## config.mk

```make
export PLATFORM = ihp-sg13g2
export DESIGN_NAME = bv4_theta_expand
export DESIGN_NICKNAME = d
export VERILOG_FILES = /design/src/rtl/bv4_theta_expand.sv
export SDC_FILE = /design/constraint.sdc
export NUM_CORES = 1
export LEC_CHECK = 0
export BUFFER_PORTS_ARGS = -buffer_cell sg13g2_buf_2
export CORE_AREA = 17 17 80 83
export CTS_BUF_LIST = sg13g2_buf_4
export CTS_CLUSTER_SIZE = 6
export DETAILED_ROUTE_END_ITERATION = 7
export DIE_AREA = 0 0 97 100
export GPL_TIMING_DRIVEN = 0
export SLEW_MARGIN = 20
export SYNTH_ARGS = -nofsm -noshare
export SYNTH_HDL_FRONTEND = slang
export SYNTH_SLANG_ARGS = --single-unit
```

## constraint.sdc

```tcl
create_clock -name in_clk -period 0.8 [get_ports in_clk]
set_input_delay 0.12 -clock in_clk [delete_from_list [all_inputs] [get_ports in_clk]]
set_output_delay 0.12 -clock in_clk [all_outputs]
set_load 0.005 [all_outputs]
```

## src/rtl/bv4_theta_expand.sv

```systemverilog
// bv4_theta_expand: back-end of the GF(2^4) tower-field inverter.
// Expands Gamma (GF(2^4), normal basis) and its norm inverse Theta (GF(2^2))
// into Gamma^-1 = {Theta*a[0], Theta*a[1]} behind a valid/ready pipeline.
//
// Ports:
//   in_clk, in_rst_n      clock, asynchronous active-low reset
//   in_a[3:0]             Gamma, a[1] = in_a[3:2], a[0] = in_a[1:0]
//   in_theta[1:0]         Theta for the same in_a
//   in_valid / in_ready   input handshake (in_ready is combinational)
//   out_b[3:0]            Gamma^-1, registered
//   out_valid / out_ready output handshake
//
// Build option BV4_THETA_EXPAND_REG_IN_EN: adds the S1 operand register so the
// multipliers sit between registers (latency 2, capacity 2). Without it the
// inputs feed the multipliers straight into S2 (latency 1, capacity 1).
module bv4_theta_expand (
    input  logic       in_clk,
    input  logic       in_rst_n,
    input  logic [3:0] in_a,
    input  logic [1:0] in_theta,
    input  logic       in_valid,
    output logic       in_ready,
    output logic [3:0] out_b,
    output logic       out_valid,
    input  logic       out_ready
);

    localparam int unsigned GW = 2;
    localparam int unsigned BW = 4;

    // GF(2^2) multiply in normal basis {W^2, W}; 2'b11 is the unit element
    function automatic logic [GW-1:0] gf4_mul(input logic [GW-1:0] x, input logic [GW-1:0] y);
        logic e;
        e = (x[1] ^ x[0]) & (y[1] ^ y[0]);
        return {(x[1] & y[1]) ^ e, (x[0] & y[0]) ^ e};
    endfunction

    logic          s2_ready;
    logic [BW-1:0] mul_a;
    logic [GW-1:0] mul_theta;
    logic          mul_valid;
    logic [BW-1:0] product;

    // S2 can take new data when empty or when its content leaves this cycle
    assign s2_ready = !out_valid || out_ready;

    // Gamma = 0 yields zero products naturally, so no special case is needed
    assign product = {gf4_mul(mul_theta, mul_a[1:0]), gf4_mul(mul_theta, mul_a[3:2])};

`ifdef BV4_THETA_EXPAND_REG_IN_EN
    logic [BW-1:0] s1_a;
    logic [GW-1:0] s1_theta;
    logic          s1_valid;

    // S1 accepts when empty or when it drains into S2 in the same cycle
    assign in_ready = !s1_valid || s2_ready;

    // S1 operand register
    always_ff @(posedge in_clk or negedge in_rst_n) begin
        if (!in_rst_n) begin
            s1_valid <= 1'b0;
            s1_a     <= '0;
            s1_theta <= '0;
        end else if (in_ready) begin
            s1_valid <= in_valid;
            if (in_valid) begin
                s1_a     <= in_a;
                s1_theta <= in_theta;
            end
        end
    end

    assign mul_a     = s1_a;
    assign mul_theta = s1_theta;
    assign mul_valid = s1_valid;
`else
    assign in_ready  = s2_ready;
    assign mul_a     = in_a;
    assign mul_theta = in_theta;
    assign mul_valid = in_valid;
`endif

    // S2 product register; only loads when free, so out_b holds while stalled
    always_ff @(posedge in_clk or negedge in_rst_n) begin
        if (!in_rst_n) begin
            out_valid <= 1'b0;
            out_b     <= '0;
        end else if (s2_ready) begin
            out_valid <= mul_valid;
            if (mul_valid) begin
                out_b <= product;
            end
        end
    end

endmodule

```

After elaboration in Yosys (flattened, before gate mapping)
Index checks and enable logic that the tools add are counted.

storage, ports and cells
  register bits after elaboration = 5
  logic and storage cells = 18

operators by class
  bitwise logic cells = 13
  reduce and logical (&&, ||, !) cells = 3

operators with widths
  operator             count
  bitwise XOR 1 bit    7
  AND 1 bit            6
  AND reduction 2 bit  1
  zero test 1 bit      1
  logical OR 1 bit     1

Longest topological paths before layout
  word-level depth = 3
  depth in mapped cells = 4
  depth with buffers taken out = 3

Least setup slack after synthesis
OpenSTA, ideal clock, no wires.

  kind = input-to-reg
  start point = input port in_theta[0]
  end point = register out_b[1]
  arrival time = 0.534 ns
  data required time = 0.675 ns
  slack = 0.141 ns
  stages = 4
  path buffers = 1
  cell sequence = buf_8 > mux2_1 > a221oi_1 > a21oi_1

on the way
  longest elaborated chain between the ends = 3

ends and longest elaborated chain
  element                 line  source
  start: declaration      20    input logic [1:0] in_theta,
  bitwise XOR 1 bit       34    e = (x[1] ^ x[0]) & (y[1] ^ y[0]);
  AND 1 bit               34
  bitwise XOR 1 bit       35    return {(x[1] & y[1]) ^ e, (x[0] & y[0]) ^ e};
  end signal: assignment  91    out_b <= product;
  end: declaration        23    output logic [3:0] out_b,

No other way between the ends.
A chain may end at the register's enable or synchronous reset.

Worst setup path in the final report
  start point = register out_valid
  end point = output port in_ready

on the way
  longest elaborated chain between the ends = 2

ends and longest elaborated chain
  element                   line  source
  start: declaration        24    output logic out_valid,
  start signal: assignment  89    out_valid <= mul_valid;
  zero test 1 bit           45    assign s2_ready = !out_valid || out_ready;
  logical OR 1 bit          45
  end: declaration          22    output logic in_ready,

No other way between the ends.

==> reports/results.txt <==
The tools report the Yosys warning count as 1. The total design power is 713 uW, and the register clock-pin slew on the reported worst setup and hold paths is 0.03 ns. The worst setup slack after layout came out at 0.0841 ns.

When the netlist entered floorplanning its net count stood at 46. The most common cell in the synthesized netlist was sg13g2_a21oi_1. In this run the static leakage power is 189 nW.

The logic depth of the worst register-to-register path is 4, and the proportion of netlist area held by the largest area contributor is 41.0%. The vertical extent of the die is 100 um. The number of cell rows is 16, and the maximum number of buffers from clock root to sink is 2. The number of endpoints with negative hold slack in the final report came out at 0. The prevailing post-synth register cell is sg13g2_dfrbpq_1. Setup violations remaining at the end of the flow were counted as 0. The first global-routing pass estimated 2180 um of wire. The wire-length estimate of the detail-placed layout is 1130 um.

The area inside the core boundary was 3770 sq um. Counting instances in the post-synthesis netlist gives the leading cell types as 8 x sg13g2_a21oi_1, 6 x sg13g2_nor2b_1, 5 x sg13g2_dfrbpq_1. In this run the remaining antenna-violating nets after routing total 0.

Setup repair after global routing left no endpoint under its margin. The reported max-cap violation count came out at 0. The type of the most critical hold path was input pin to asynchronous set/reset pin. The floorplan step defined a die boundary enclosing 9700 sq um. The layout has 277 filler cells.

In the global route stage, overall resource usage came out at 2.27%. Across all layers, the routed design uses 325 vias. The synthesis-stage register bit count is 5. The tools report the number of pins with negative max-slew slack in the final report as 0.

The flow ran to the end, and the final reports show no timing, DRC or antenna violations. Before CTS, the worst setup slack after placement is 0.0450 ns. The first-iteration detailed-routing DRC count was 37; the data required time of the critical path was 0.68 ns. In this run the tool buffered the top-level ports with 14 buffer cells. For the final database, setup skew stands at 0.00373 ns. After synthesis, flip-flops and latches occupy 41.0% of the total area. The number of different library cells used by synthesis comes to 10. Cells fill 20.9% of the core in the end. Cell taking the most area after synthesis: sg13g2_dfrbpq_1. The smallest clock period supported by the final layout is computed as 0.716 ns.

The total overflow left after global routing is 0. The cell at the root of the clock tree is sg13g2_buf_4. TritonCTS built the clock tree.

The share of the cycle needed by the critical path after routing is 89.5%. On the critical path the largest part of the delay comes from flip-flops. After the last flow step, the layout net total stands at 66. Buffers inserted during clock tree synthesis total 3. The critical path class is register to output pin. Ratio of routed vias to standard cells: 5.91. The tightest hold path in the finished design has a slack of 0.172 ns.

The maximum fanout along the worst path was 6; the wire length reported by the detailed router was 1380 um. Initial core utilization: 15.8%. The logs give 0 for the max-fanout violation count and 36 for the synthesized netlist cell count. Once layout is complete, the cells apart from fillers number 55. The number of gates resized after cts is 0. The tools report the critical path endpoint category as an output pin. The die is 97 um wide.

The post-detailed-route DRC marker count came out at 0. The largest voltage drop on the vdd net is 1.02 mV, and the fraction of final layout cells with drive strength greater than 1 is 34.5%. The run gives 0 as the antenna diode instance count. The final non-filler cell area is 787 sq um, and the depth of the CTS H-tree is 1. The first TritonRoute pass finished after 4 iterations. Initial antenna violation count: 0. The startpoint class of the critical path is a register. The well tap count came out at 0. Dividing the detail-routed wire length by the instance count gives 25.1 um. The pin slew with the least headroom to its limit is 0.125 ns.

At the worst endpoint, the arrival time is 0.60 ns. The number of global-route vias before repair is 371, and the total power density per cell area is 905 nW/um^2. The worst path buffer plus inverter count is 1. The largest individual stage delay along the critical path comes from the cell sg13g2_dfrbpq_1. In this run the mean area of a mapped cell was 16.6 sq um. The global placer's final weighted congestion came out at 0.489.

Walking the worst path, the cells encountered are nand2b_1, buf_2. Entering global routing, the biggest net connects 9 pins. Register area: 245 sq um. The area added between synthesis and finish is 31.9%, and the cell count after placement is 50. In this run the cell area measured after placement is 724 sq um. Yosys attributes the largest share of cell area to sg13g2_dfrbpq_1 41%, sg13g2_a21oi_1 12%, sg13g2_mux2_1 12%, sg13g2_a221oi_1 9.7%, sg13g2_nor2b_1 9.1%. The cell area that synthesis handed to floorplanning was 597 sq um. The number of logic stages on the critical path including buffering was 2; the total negative slack was 0 ns. Based on the critical path, the design can be clocked at up to 1400 MHz. The clock reaches the later pin of the worst-skew pair after 0.16 ns. For this design, the sink count on the clock tree is 5. In this design, the stage delay of the slowest critical-path cell is 0.23 ns. 16 I/O pins were placed. The run gives 318 sq um as the footprint of the multi-input gates. Measured against its own limit, the worst slew margin works out to 95.0%.
==> cell families (layout without fill, tap and decap cells) <==
logic type	count (synthesis)	count (layout)	synth area share, %
compound gates	16	16	29.2
buf+inv	3	22	5.78
flops	5	5	41.0
mux	4	4	12.2
simple gates	8	8	11.9
==> cell type report <==
type	instances	share of cell area (%)
multi-input combinational	28	40.3
sequential	5	31.1
timing repair buffer	15	18.0
clock buffer	3	5.53
buffer	1	3.00
inverter	2	1.38
clock inverter	1	0.691
==> final timing paths <==
kind	startpoint	endpoint	slack, ns
worst max-delay path	out_valid$_DFFE_PN0P_	in_ready	0.08
worst min-delay path	in_rst_n	out_valid$_DFFE_PN0P_	0.17
worst max register to register	out_valid$_DFFE_PN0P_	out_b[1]$_DFFE_PN0P_	0.10
worst min register to register	out_b[2]$_DFFE_PN0P_	out_b[2]$_DFFE_PN0P_	0.29
max in group asynchronous	in_rst_n	out_b[3]$_DFFE_PN0P_	0.60
min in group in_clk	in_valid	out_b[0]$_DFFE_PN0P_	0.18
==> metal layers <==
metal   share of wire [%]  GRT usage (%)  vias to the layer above  routed length, um
Metal1                  -              -                      181                  -
Metal2                 41           4.90                      144                559
Metal3                 59           4.25                        0                819
Metal4                  0              0                        0                  0
Metal5                  0              0                        -                  0
==> cells in the final DEF (no fill, tap or decap) <==
cell,synthesis,final
sg13g2_buf_8,1,1
sg13g2_a21oi_1,8,8
sg13g2_nand2_1,1,1
sg13g2_inv_1,2,3
sg13g2_nand2b_1,1,1
sg13g2_a22oi_1,4,4
sg13g2_dfrbpq_1,5,5
sg13g2_mux2_1,4,4
sg13g2_buf_2,0,14
sg13g2_nor2b_1,6,6
sg13g2_buf_4,0,4
sg13g2_a221oi_1,4,4
==> power breakdown <==
part | total, mW | switching (mW) | internal [mW]
registers | 0.384 | 0.0124 | 0.371
clock network | 0.207 | 0.0669 | 0.140
logic | 0.122 | 0.0552 | 0.0668
total | 0.713 | 0.135 | 0.578
==> what timing repair did <==
action                                  in CTS  in global routing
endpoints found under the hold margin        0                  0
endpoints found under the setup margin       1                  0
hold buffers                                 0                  0
setup buffers                                1                  0
==> sequential cells by signal (all words and copies together) (netlist names) <==
| name | count |
|---|---|
| out_b | 4 |
| out_valid | 1 |
No activity file was read; power rests on OpenSTA's default activity.
